## src/rtl/fifo_push_pop_sched_pkg.sv

```systemverilog
// Shared types and default sizing for the FIFO push/pop scheduler.
package fifo_sched_pkg;

  typedef enum logic [1:0] {
    OP_IDLE,
    OP_PUSH,
    OP_POP
  } sched_op_t;

  localparam int DEF_NUM_REQ = 4;
  localparam int DEF_DATA_W  = 4;
  localparam int DEF_DEPTH   = 4;

endpackage

```

## src/rtl/fifo_push_pop_sched_if.sv

```systemverilog
// Producer/consumer handshake and FIFO pin bundle seen by the scheduler.
interface fifo_push_pop_sched_if
  import fifo_sched_pkg::*;
#(
  parameter int NUM_REQ = DEF_NUM_REQ,
  parameter int DATA_W  = DEF_DATA_W,
  parameter int DEPTH   = DEF_DEPTH
);

  localparam int OCC_W = $clog2(DEPTH + 1);

  logic [NUM_REQ-1:0]        req;
  logic [NUM_REQ*DATA_W-1:0] req_data;
  logic [NUM_REQ-1:0]        gnt;
  logic                      pop_req;
  logic                      pop_ack;
  logic                      fifo_push;
  logic                      fifo_pop;
  logic [DATA_W-1:0]         fifo_data_in;
  logic [OCC_W-1:0]          occupancy;
  logic                      sched_full;
  logic                      sched_empty;

  modport master (
    input  req, req_data, pop_req,
    output gnt, pop_ack, fifo_push, fifo_pop, fifo_data_in,
           occupancy, sched_full, sched_empty
  );

  modport slave (
    output req, req_data, pop_req,
    input  gnt, pop_ack, fifo_push, fifo_pop, fifo_data_in,
           occupancy, sched_full, sched_empty
  );

endinterface

```

## src/rtl/fifo_push_pop_sched_rr_pick.sv

```systemverilog
// Combinational round-robin picker: first set request at or after ptr, with wrap.
module rr_pick #(
  parameter  int NUM_REQ = 4,
  localparam int PTR_W   = $clog2(NUM_REQ)
) (
  input  logic [NUM_REQ-1:0] req,
  input  logic [PTR_W-1:0]   ptr,
  output logic [NUM_REQ-1:0] onehot,
  output logic [PTR_W-1:0]   idx,
  output logic               found
);

  logic [PTR_W-1:0] cand;

  always_comb begin
    onehot = '0;
    idx    = '0;
    found  = 1'b0;
    cand   = '0;
    for (int k = 0; k < NUM_REQ; k++) begin
      cand = PTR_W'((int'(ptr) + k) % NUM_REQ);
      if (!found && req[cand]) begin
        found        = 1'b1;
        idx          = cand;
        onehot[cand] = 1'b1;
      end
    end
  end

endmodule

```

## src/rtl/fifo_push_pop_sched.sv

```systemverilog
// Push/pop scheduler for a shared FIFO; never strobes push and pop together.
// Define FIFO_SCHED_POP_PRIO_EN to give pops strict priority over pushes.
module fifo_push_pop_sched
  import fifo_sched_pkg::*;
#(
  parameter int NUM_REQ = DEF_NUM_REQ,
  parameter int DATA_W  = DEF_DATA_W,
  parameter int DEPTH   = DEF_DEPTH
) (
  input logic                   clk,
  input logic                   reset,
  fifo_push_pop_sched_if.master bus
);

  localparam int PTR_W = $clog2(NUM_REQ);
  localparam int OCC_W = $clog2(DEPTH + 1);

  logic [PTR_W-1:0]   ptr_q;
  sched_op_t          last_op_q;
  logic [OCC_W-1:0]   occ_q;
  logic [NUM_REQ-1:0] gnt_q;
  logic               pop_ack_q;
  logic               push_q;
  logic               pop_q;
  logic [DATA_W-1:0]  data_q;

  logic [NUM_REQ-1:0] eligible;
  logic [NUM_REQ-1:0] pick_onehot;
  logic [PTR_W-1:0]   pick_idx;
  logic               pick_found;
  logic               push_ok;
  logic               pop_ok;
  sched_op_t          op;
  logic [PTR_W-1:0]   next_ptr;

  // A requester still holding req in its grant cycle must not win twice.
  assign eligible = bus.req & ~gnt_q;

  rr_pick #(.NUM_REQ(NUM_REQ)) u_pick (
    .req    (eligible),
    .ptr    (ptr_q),
    .onehot (pick_onehot),
    .idx    (pick_idx),
    .found  (pick_found)
  );

  always_comb begin
    push_ok  = pick_found && (occ_q < OCC_W'(DEPTH));
    pop_ok   = bus.pop_req && (occ_q != '0) && !pop_ack_q;
    op       = OP_IDLE;
    next_ptr = (pick_idx == PTR_W'(NUM_REQ - 1)) ? '0 : pick_idx + PTR_W'(1);
`ifdef FIFO_SCHED_POP_PRIO_EN
    if (pop_ok)
      op = OP_POP;
    else if (push_ok)
      op = OP_PUSH;
`else
    if (push_ok && pop_ok)
      op = (last_op_q == OP_PUSH) ? OP_POP : OP_PUSH;
    else if (push_ok)
      op = OP_PUSH;
    else if (pop_ok)
      op = OP_POP;
`endif
  end

  always_ff @(posedge clk) begin
    if (reset) begin
      ptr_q     <= '0;
      last_op_q <= OP_POP;
      occ_q     <= '0;
      gnt_q     <= '0;
      pop_ack_q <= 1'b0;
      push_q    <= 1'b0;
      pop_q     <= 1'b0;
      data_q    <= '0;
    end else begin
      gnt_q     <= '0;
      pop_ack_q <= 1'b0;
      push_q    <= 1'b0;
      pop_q     <= 1'b0;
      case (op)
        OP_PUSH: begin
          gnt_q     <= pick_onehot;
          push_q    <= 1'b1;
          data_q    <= bus.req_data[pick_idx*DATA_W +: DATA_W];
          ptr_q     <= next_ptr;
          occ_q     <= occ_q + OCC_W'(1);
          last_op_q <= OP_PUSH;
        end
        OP_POP: begin
          pop_ack_q <= 1'b1;
          pop_q     <= 1'b1;
          occ_q     <= occ_q - OCC_W'(1);
          last_op_q <= OP_POP;
        end
        default: ;
      endcase
    end
  end

  assign bus.gnt          = gnt_q;
  assign bus.pop_ack      = pop_ack_q;
  assign bus.fifo_push    = push_q;
  assign bus.fifo_pop     = pop_q;
  assign bus.fifo_data_in = data_q;
  assign bus.occupancy    = occ_q;
  assign bus.sched_full   = (occ_q == OCC_W'(DEPTH));
  assign bus.sched_empty  = (occ_q == '0);

endmodule

```

## src/flat_wrapper.sv

```systemverilog
// flat-port wrapper written by rule: the top's interface ports become plain ports
module fifo_push_pop_sched_flat import fifo_sched_pkg::*;
#(
  parameter int NUM_REQ = DEF_NUM_REQ,
  parameter int DATA_W  = DEF_DATA_W,
  parameter int DEPTH   = DEF_DEPTH
)
  (clk, reset, bus_req, bus_req_data, bus_pop_req, bus_gnt, bus_pop_ack, bus_fifo_push, bus_fifo_pop, bus_fifo_data_in, bus_occupancy, bus_sched_full, bus_sched_empty);
  fifo_push_pop_sched_if #(.NUM_REQ(NUM_REQ), .DATA_W(DATA_W), .DEPTH(DEPTH)) bus_i ();
  input logic clk;
  input logic reset;
  input wire logic [$bits(bus_i.req)-1:0] bus_req;
  input wire logic [$bits(bus_i.req_data)-1:0] bus_req_data;
  input wire logic [$bits(bus_i.pop_req)-1:0] bus_pop_req;
  output wire logic [$bits(bus_i.gnt)-1:0] bus_gnt;
  output wire logic [$bits(bus_i.pop_ack)-1:0] bus_pop_ack;
  output wire logic [$bits(bus_i.fifo_push)-1:0] bus_fifo_push;
  output wire logic [$bits(bus_i.fifo_pop)-1:0] bus_fifo_pop;
  output wire logic [$bits(bus_i.fifo_data_in)-1:0] bus_fifo_data_in;
  output wire logic [$bits(bus_i.occupancy)-1:0] bus_occupancy;
  output wire logic [$bits(bus_i.sched_full)-1:0] bus_sched_full;
  output wire logic [$bits(bus_i.sched_empty)-1:0] bus_sched_empty;
  assign bus_i.req = bus_req;
  assign bus_i.req_data = bus_req_data;
  assign bus_i.pop_req = bus_pop_req;
  assign bus_gnt = bus_i.gnt;
  assign bus_pop_ack = bus_i.pop_ack;
  assign bus_fifo_push = bus_i.fifo_push;
  assign bus_fifo_pop = bus_i.fifo_pop;
  assign bus_fifo_data_in = bus_i.fifo_data_in;
  assign bus_occupancy = bus_i.occupancy;
  assign bus_sched_full = bus_i.sched_full;
  assign bus_sched_empty = bus_i.sched_empty;
  fifo_push_pop_sched #(.NUM_REQ(NUM_REQ), .DATA_W(DATA_W), .DEPTH(DEPTH)) u_core (.clk(clk), .reset(reset), .bus(bus_i));
endmodule
```

## config.mk

```make
export PLATFORM = ihp-sg13g2
export DESIGN_NAME = fifo_push_pop_sched_flat
export DESIGN_NICKNAME = d
export VERILOG_FILES = /design/src/rtl/fifo_push_pop_sched_pkg.sv /design/src/rtl/fifo_push_pop_sched_if.sv /design/src/rtl/fifo_push_pop_sched_rr_pick.sv /design/src/rtl/fifo_push_pop_sched.sv /design/src/flat_wrapper.sv
export SDC_FILE = /design/constraint.sdc
export NUM_CORES = 1
export LEC_CHECK = 0
export BUFFER_PORTS_ARGS = -buffer_cell sg13g2_buf_2
export CORE_MARGIN = 17
export CORE_UTILIZATION = 44
export CTS_BUF_LIST = sg13g2_buf_4
export DETAILED_ROUTE_END_ITERATION = 7
export PLACE_DENSITY_LB_ADDON = 0.15
export SLEW_MARGIN = 10
export SYNTH_ARGS = -nofsm -noshare
export SYNTH_HDL_FRONTEND = slang
export SYNTH_SLANG_ARGS = --single-unit
```

## constraint.sdc

```tcl
create_clock -name clk -period 1.2 [get_ports clk]
set_clock_uncertainty 0.15 [all_clocks]
set_input_delay 0.12 -clock clk [delete_from_list [all_inputs] [get_ports clk]]
set_output_delay 0.12 -clock clk [all_outputs]
set_load 0.05 [all_outputs]
```

==> results.py, run 1 <==
metrics = {
    "clock_tree": {
        "cts_tree": "built",
        "worstSkewPairLatency_ns": 0.19,
        "cts-root-buf": "buf_4",
        "cts_sinks": 17,
        "cts.path.max_buffers": 2,
        "cts_buffers": 5,
        "cts_htree_levels": 2,
        "clk_pin_slew_ns": 0.04,
    },
    "place": {
        "dpl.hpwl_mm": 3.441,
        "pre_cts_ws_ns": -0.1260,
        "port_buffers": 38,
        "place_inst": 199,
        "place_area_mm2": 0.002618,
        "place.gp.congestion": 0.5675,
    },
    "yosys": {
        "yosys.area.top_type": "dfrbpq_1",
        "synth_area_leaders": "dfrbpq_1 43%, mux4_1 7.8%, nor2_1 4.8%",
        "netlist_area_mm2": 0.001958,
        "postSynthRegisterBits": 17,
        "yosys_warnings": 1,
        "ys_types": 30,
        "syn-instance-count": 115,
        "yosys.area.top_type_share_pct": 42.54,
        "synth-seq-area-share_pct": 42.54,
        "syn_avg_cell_area_um2": 17.02,
        "synth_ff_type": "dfrbpq_1",
    },
    "floorplanning": {
        "dieArea_mm2": 0.01014,
        "die_y_um": 100.7,
        "die_x_um": 100.7,
        "core_area_mm2": 0.004257,
        "io_pins": 39,
        "initial_core_util_pct": 45.99,
        "tap_cells": 0,
        "rows": 17,
    },
    "power": {
        "power_density_mw_per_mm2": 831.3,
        "power.leakage_uw": 0.1043,
        "ir_worst_vdd_uv": 7407,
    },
    "sta": {
        "period_needed_ns": 1.275,
        "setup_viol": 9,
        "drv_fanout": 0,
        "final-hold-violation-count": 0,
        "setup_ws_ns": -0.07526,
        "drv_slew": 0,
        "max_slew_margin_pct": 92.78,
        "period_share_pct": 106.3,
        "rsz0062_at_grt": "true",
        "fmax_mhz": 784.2,
        "tightestPinTransition_ns": 0.1812,
        "holdWs_ns": 0.09931,
    },
    "layout": {
        "ff_latch_area_um2": 845.5,
        "fin_util_pct": 65.69,
        "multi_input_area_mm2": 0.001038,
        "insertedDiodeCount": 0,
        "areaGrowthSynthToFinish_pct": 42.82,
        "nFillCells": 247,
        "drive_gt1_share_pct": 36.92,
        "fin_area_mm2": 0.002796,
        "final_cells": 214,
        "layout.nets": 236,
    },
    "routing": {
        "wire_per_inst_um": 19.89,
        "first_pass_iters": 4,
        "viasPerCell": 5.098,
        "drc": 0,
        "ant_nets": 0,
        "wirelength_mm": 4.256,
        "vias": 1091,
        "drtIter0Drc": 38,
    },
    "global_route": {
        "grt_overflow_total": 0,
        "grt_max_degree": 9,
        "grt_pass1_vias": 1162,
        "grt_pass1_wl_mm": 6.948,
        "grt_usage_pct": 6.546,
        "grt_antenna_before_repair": 0,
    },
    "setup_path": {
        "cp_data_arrival_time_ns": 1.19,
        "critPathRequiredTime_ns": 1.11,
        "worstPathMaxFanout": 5,
        "reg2reg_slack_ns": -0.08,
        "crit_type": "register to register",
        "cp-start-kind": "register",
        "crit_path_end_kind": "register",
    },
    "outcome": {
        "violations": "setup timing",
        "status": "finished, violations left",
    },
    "run": {
        "maxCapViolations": 0,
    },
    "min_path": {
        "hold_path_class": "primary input to register",
    },
}
==> synthesized netlist by cell type (4+ instances only) <==
cell and n:
dfrbpq_1 17, nor2_1 13, o21ai_1 9, nand2_1 8, a21oi_1 6, inv_1 5, nand2_2 5, a21oi_2 4
mux4_1 4, nand2b_1 4
==> power breakdown <==
part           switching (µW)  internal (µW)
Clock                     136            160
Sequential               46.0            949
Combinational             593            440
==> registers in the layout, indices dropped and copies added (netlist names) <==
register	flops
u_core.bus.pop_ack	1
u_core.bus.gnt	4
u_core.bus.fifo_push	1
u_core.bus.fifo_data_in	4
u_core.last_op_q	2
u_core.bus.occupancy	3
u_core.ptr_q	2
==> area by class of cell <==
cell class | instances | share of cell area (%)
Clock buffer | 5 | 2.596
Clock inverter | 3 | 0.5840
Inverter | 5 | 0.9734
Multi-Input combinational cell | 87 | 37.12
Sequential cell | 17 | 30.24
Tie cell | 17 | 4.413
Timing Repair Buffer | 80 | 24.08
==> kinds of logic (layout without fill, tap and decap cells) <==
group	count (synthesis)	count (layout)	share of synthesized area [%]
compound gates	28	28	15.75
xor+xnor	1	1	0.7415
buf+inv	10	93	5.932
flops	17	17	42.54
mux	5	5	8.712
other cells	1	17	0.3707
simple gates	53	53	25.95
==> metrics by stage <==
step	power, µW	TNS (ns)
2_1_floorplan	1749	-3.553
3_3_place_gp	1987	-0.9796
3_5_place_dp	2005	-1.197
4_1_cts	2321	-0.4374
5_1_grt	2467	-1.747
6_report	2324	-0.4659
==> timing repair <==
action | CTS | global route
setup buffers | 4 | 3
hold endpoints to repair | 3 | 3
gates cloned | 0 | 0
pin swaps | 6 | 3
endpoints found under the setup margin | 13 | 14
resized for setup | 6 | 2
==> worst paths after layout <==
check	from	end	cells after the start
worst max-delay path	u_core.bus.gnt[1]	u_core.bus.fifo_data_in[2]	7
worst min-delay path	bus_req[0]	u_core.bus.gnt[0]	4
worst max register to register	u_core.bus.gnt[1]	u_core.bus.fifo_data_in[2]	7
worst min register to register	u_core.bus.fifo_data_in[0]	u_core.bus.fifo_data_in[0]	2
==> layer usage <==
| metal | vias up | wire, µm | track usage (%) |
|---|---|---|---|
| Metal1 | 601 | - | - |
| Metal2 | 462 | 2310 | 16.94 |
| Metal4 | 0 | 150 | 0.3986 |
| Metal3 | 28 | 1795 | 9.797 |
| Metal5 | - | 0 | 0 |
==> critical path, stage by stage, from the launching register on <==
cell      delay, ns
dfrbpq_2       0.19
nand2b_2       0.11
and2_1         0.07
a221oi_1       0.14
buf_4          0.17
mux4_1         0.24
nand2_2        0.04
a21oi_2        0.04
==> cells in the final DEF (no fill, tap or decap), types with 4 or more instances in the layout <==
| cell type | netlist | routed |
|---|---|---|
| inv_1 | 5 | 8 |
| nand2_2 | 5 | 6 |
| tiehi | 1 | 17 |
| buf_4 | 2 | 6 |
| nor2_1 | 13 | 11 |
| buf_1 | 2 | 36 |
| o21ai_1 | 9 | 9 |
| a21oi_2 | 4 | 4 |
| nand2_1 | 8 | 7 |
| mux4_1 | 4 | 4 |
| dfrbpq_2 | 0 | 7 |
| dfrbpq_1 | 17 | 10 |
| a21oi_1 | 6 | 6 |
| buf_2 | 0 | 42 |
| nor3_2 | 2 | 4 |
| nand2b_1 | 4 | 4 |
Power figures use the tool's default switching activity.
==> run 2: changes to the inputs <==
CORE_MARGIN = not set   (was 17)
SYNTH_HIERARCHICAL = 1   (was not set)
==> run 2 against run 1 <==
The flow still finishes with violations (setup timing). First-iteration DRC count increased by 74%. Synthesized area is 1.0% higher. Fmax fell by 4.3%. Sequential power shrank 1%. Largest power group is now registers.
==> results.py, run 2 <==
metrics = {
    "layout": {
        "insertedDiodeCount": 0,
        "fin_area_mm2": 0.002832,
        "final_common_cell": "buf_2",
        "final_cell_mix": "40 x buf_2, 30 x buf_1, 17 x tiehi, 12 x o21ai_1, 11 x a21oi_1",
        "ff_latch_area_um2": 845.5,
        "areaGrowthSynthToFinish_pct": 43.21,
        "layout.nets": 235,
        "drive_gt1_share_pct": 34.74,
        "fin_util_pct": 66.06,
        "multi_input_area_mm2": 0.001045,
        "nFillCells": 217,
    },
    "setup_path": {
        "r2r_start": "u_core/bus.gnt[1]",
        "worstPathMaxFanout": 6,
        "cp_data_arrival_time_ns": 1.25,
        "cp-start-kind": "register",
        "crit_type": "register to register",
        "critPathRequiredTime_ns": 1.12,
        "startpoint": "u_core/bus.gnt[1]",
        "crit_path_end_kind": "register",
    },
    "sta": {
        "max_slew_margin_pct": 90.07,
        "tns_ns": -0.9771,
        "fmax_mhz": 750.5,
        "drv_fanout": 0,
        "setup_ws_ns": -0.1324,
        "final-hold-violation-count": 0,
        "drv_slew": 0,
        "tightestPinTransition_ns": 0.2491,
        "holdWs_ns": 0.03442,
        "period_needed_ns": 1.332,
        "period_share_pct": 111.0,
        "rsz0062_at_grt": "true",
        "setup_viol": 15,
    },
    "clock_tree": {
        "cts-root-buf": "buf_4",
        "clk_pin_slew_ns": 0.04,
        "cts_buffers": 5,
        "cts_sinks": 17,
        "cts_tree": "built",
        "cts.path.max_buffers": 2,
        "cts_htree_levels": 2,
        "worstSkewPairLatency_ns": 0.19,
    },
    "yosys": {
        "yosysMostFrequentCell": "dfrbpq_1",
        "syn-instance-count": 120,
        "synth_ff_type": "dfrbpq_1",
        "yosys.area.top_type_share_pct": 42.11,
        "synth_area_leaders": "dfrbpq_1 42%, mux4_1 7.7%, a21oi_1 6.4%",
        "netlist_area_mm2": 0.001978,
        "postSynthRegisterBits": 17,
        "synthTopCellsByCount": "17 x dfrbpq_1, 14 x a21oi_1, 12 x o21ai_1, 9 x nand3_1",
        "ys_types": 31,
        "yosys.area.top_type": "dfrbpq_1",
        "yosys_warnings": 5,
        "syn_avg_cell_area_um2": 16.48,
        "synth-seq-area-share_pct": 42.11,
    },
    "outcome": {
        "violations": "setup timing",
        "status": "finished, violations left",
    },
    "routing": {
        "vias": 1136,
        "drc": 0,
        "first_pass_iters": 4,
        "viasPerCell": 5.333,
        "ant_nets": 0,
        "wirelength_mm": 4.378,
        "wire_per_inst_um": 20.55,
        "drtIter0Drc": 66,
    },
    "global_route": {
        "grt_antenna_before_repair": 0,
        "grt_max_degree": 9,
        "grt_pass1_vias": 1157,
        "grt_pass1_wl_mm": 7.142,
        "grt_usage_pct": 6.245,
        "grt_overflow_total": 0,
    },
    "power": {
        "ir_worst_vdd_uv": 4907,
        "power_density_mw_per_mm2": 769.9,
        "power.leakage_uw": 0.1101,
    },
    "place": {
        "pre_cts_ws_ns": -0.1819,
        "place_area_mm2": 0.002605,
        "place.gp.congestion": 0.5908,
        "port_buffers": 38,
        "dpl.hpwl_mm": 3.372,
    },
    "floorplanning": {
        "rows": 17,
        "io_pins": 39,
        "dieArea_mm2": 0.01041,
        "die_y_um": 102.0,
        "initial_core_util_pct": 46.13,
        "tap_cells": 0,
        "die_x_um": 102.0,
        "core_area_mm2": 0.004287,
    },
    "run": {
        "maxCapViolations": 0,
    },
    "min_path": {
        "hold_path_class": "primary input to register",
        "hp-start": "reset",
    },
}
-- run 2: logic make-up (layout without fill, tap and decap cells) --
logic type | count (synthesis) | after routing | synth area share [%]
compound gates | 33 | 33 | 16.70
xor+xnor | 2 | 2 | 1.468
buf+inv | 14 | 91 | 6.606
flops | 17 | 17 | 42.11
mux | 5 | 5 | 8.624
other cells | 1 | 17 | 0.3670
simple gates | 48 | 48 | 24.13
-- run 2: through the flow --
step | cells | power (µW)
2_1_floorplan | 136 | 1600
3_3_place_gp | 196 | 1804
3_5_place_dp | 196 | 1819
4_1_cts | 211 | 2176
5_1_grt | 213 | 2301
6_report | 213 | 2181
-- run 2: routing by layer --
metal | share of wire, % | GRT usage, % | up-vias | wire length [µm]
Metal1 | - | - | 612 | -
Metal5 | 0 | 0 | - | 0
Metal4 | 1.4 | 0 | 0 | 63
Metal2 | 54 | 16.41 | 506 | 2344
Metal3 | 45 | 9.524 | 18 | 1970
-- run 2: where the power goes --
part,switching (µW),internal (µW)
logic,480,419
clock network,140,160
registers,58.9,922
total,679,1500
-- run 2: cell type report --
type | count | area share [%]
clock buffer | 5 | 2.562
clock inverter | 3 | 0.5766
timing repair buffer | 75 | 24.09
sequential | 17 | 29.85
multi-input combinational | 88 | 36.90
inverter | 8 | 1.666
tie | 17 | 4.356
-- run 2: what timing repair did --
action                                  CTS  global route
endpoints found under the setup margin   10            17
endpoints found under the hold margin     2             0
setup buffers                             7             3
pin swaps                                 7             4
hold buffers                              1             0
gates resized for setup                   9             2
-- run 2: path summary, 6_finish.rpt --
| kind | slack (ns) | cells after the start | end |
|---|---|---|---|
| max | -0.13 | 8 | u_core/bus.fifo_data_in[0] |
| min | 0.03 | 3 | u_core/bus.gnt[0] |
| max reg2reg | -0.13 | 8 | u_core/bus.fifo_data_in[0] |
| min reg2reg | 0.16 | 2 | u_core/bus.fifo_data_in[0] |
-- run 2: worst max-delay path: stages, from the launching register on --
cell,delay (ns)
dfrbpq_2,0.19
nor2b_2,0.08
buf_1,0.09
o21ai_1,0.06
a221oi_1,0.14
buf_4,0.17
mux4_1,0.24
nand3_1,0.04
a21oi_1,0.06
==> run 3: changes to the inputs <==
SKIP_CTS_REPAIR_TIMING = 1   (was not set)
==> run 3 against run 2 <==
Highest routed layer unchanged. Utilization shrank 1.1 points. Via count shrank 0.70%. Fmax grew 0.15%. Final cell count shrank 0.94%. Clock-buffer cell count is the same. The flow still finishes with violations (setup timing). Total power shrank 0.93%. Critical path depth is the same. Sequential power is essentially flat. Critical endpoint unchanged. Wire length shrank 2.3%. Global-route usage shrank 0.17 points.
==> results.py, run 3 (same netlist as run 2, synthesis figures left out) <==
metrics = {
    "sta": {
        "holdWs_ns": 0.05887,
        "drv_slew": 0,
        "max_slew_margin_pct": 89.73,
        "period_share_pct": 110.9,
        "tightestPinTransition_ns": 0.2575,
        "fmax_mhz": 751.7,
        "rsz0062_at_grt": "true",
        "tns_ns": -0.8575,
        "setup_viol": 10,
        "setup_ws_ns": -0.1304,
        "drv_fanout": 0,
        "final-hold-violation-count": 0,
        "period_needed_ns": 1.330,
    },
    "layout": {
        "nFillCells": 227,
        "areaGrowthSynthToFinish_pct": 40.73,
        "fin_area_mm2": 0.002783,
        "multi_input_area_mm2": 0.001034,
        "final_common_cell": "buf_2",
        "final_cell_mix": "41 x buf_2, 28 x buf_1, 17 x tiehi, 13 x a21oi_1, 12 x o21ai_1",
        "fin_util_pct": 64.92,
        "layout.nets": 233,
        "insertedDiodeCount": 0,
        "ff_latch_area_um2": 845.5,
        "final_cells": 211,
        "drive_gt1_share_pct": 34.12,
    },
    "global_route": {
        "grt_pass1_vias": 1127,
        "grt_usage_pct": 6.076,
        "grt_antenna_before_repair": 0,
        "grt_pass1_wl_mm": 6.832,
        "grt_max_degree": 9,
        "grt_overflow_total": 0,
    },
    "outcome": {
        "status": "finished, violations left",
        "violations": "setup timing",
    },
    "routing": {
        "viasPerCell": 5.346,
        "wirelength_mm": 4.276,
        "first_pass_iters": 4,
        "vias": 1128,
        "drtIter0Drc": 55,
        "ant_nets": 0,
        "drc": 0,
        "wire_per_inst_um": 20.27,
    },
    "clock_tree": {
        "cts_htree_levels": 2,
        "cts-root-buf": "buf_4",
        "cts_buffers": 5,
        "cts.path.max_buffers": 2,
        "worstSkewPairLatency_ns": 0.19,
        "cts_tree": "built",
        "cts_sinks": 17,
        "clk_pin_slew_ns": 0.04,
    },
    "floorplanning": {
        "initial_core_util_pct": 46.13,
        "core_area_mm2": 0.004287,
        "die_y_um": 102.0,
        "die_x_um": 102.0,
        "dieArea_mm2": 0.01041,
        "rows": 17,
        "tap_cells": 0,
        "io_pins": 39,
    },
    "setup_path": {
        "cpPeakStageDelay_ns": 0.24,
        "critPathTopFamily": "compound AO/OA/AOI/OAI gates",
        "crit_path_end_kind": "register",
        "critPathRequiredTime_ns": 1.12,
        "cpMaxStageDelayCell": "mux4_1",
        "cp_data_arrival_time_ns": 1.25,
        "crit_type": "register to register",
        "cp-start-kind": "register",
        "crit_chain": "nor2b_2 > inv_2 > a21o_1 > a221oi_1 > buf_4 > mux4_1 > nand3_1 > a21oi_1",
        "worstPathMaxFanout": 6,
        "path_buf_inv": 2,
    },
    "min_path": {
        "hold_path_class": "primary input to register",
    },
    "power": {
        "power_density_mw_per_mm2": 776.2,
        "ir_worst_vdd_uv": 5129,
        "power.leakage_uw": 0.1107,
    },
    "place": {
        "place_inst": 196,
        "place.gp.congestion": 0.5908,
        "dpl.hpwl_mm": 3.372,
        "place_area_mm2": 0.002605,
        "port_buffers": 38,
    },
    "run": {
        "maxCapViolations": 0,
    },
}
-- run 3: changes by cell type in the layout (fill, tap and decap cells not counted), sizes merged --
cell	previous run	this run
buf	79	77
-- run 3: worst min-delay path, stage by stage --
cell	delay, ns
buf_2	0.06
nand3b_1	0.08
nand3_1	0.06
o21ai_1	0.04
-- run 3: area by class of cell --
| class | instances | area share, % |
|---|---|---|
| clock buffers | 5 | 2.608 |
| clock inverters | 3 | 0.5867 |
| inverters | 8 | 1.695 |
| multi-input cells | 88 | 37.16 |
| flip-flops and latches | 17 | 30.38 |
| tie cells | 17 | 4.433 |
| repair buffers | 73 | 23.14 |
-- run 3: through the flow --
stage                     power, µW  worst slack, ns
after floorplan                1600          -0.1735
after global placement         1804          -0.1588
after detailed placement       1819          -0.1819
after CTS                      2123          -0.1463
after global routing           2280          -0.1861
final                          2160          -0.1304
-- run 3: where the power goes --
part	internal, µW	switching, µW
logic	405	474
registers	922	58.5
clock network	160	140
-- run 3: per-layer routing --
| metal | wire length [µm] | track usage [%] | vias up | part of all wire [%] |
|---|---|---|---|---|
| Metal5 | 0 | 0 | - | 0 |
| Metal3 | 1935 | 9.284 | 27 | 45 |
| Metal2 | 2221 | 15.94 | 494 | 52 |
| Metal4 | 120 | 0 | 0 | 2.8 |
| Metal1 | - | - | 607 | - |
-- run 3: final timing paths --
kind / startpoint / end / slack (ns) / cells after the start
max: u_core/bus.gnt[1] / u_core/bus.fifo_data_in[0] / -0.13 / 8
min: bus_pop_req / u_core/bus.occupancy[2] / 0.06 / 4
max reg2reg: u_core/bus.gnt[1] / u_core/bus.fifo_data_in[0] / -0.13 / 8
min reg2reg: u_core/bus.fifo_data_in[0] / u_core/bus.fifo_data_in[0] / 0.16 / 2
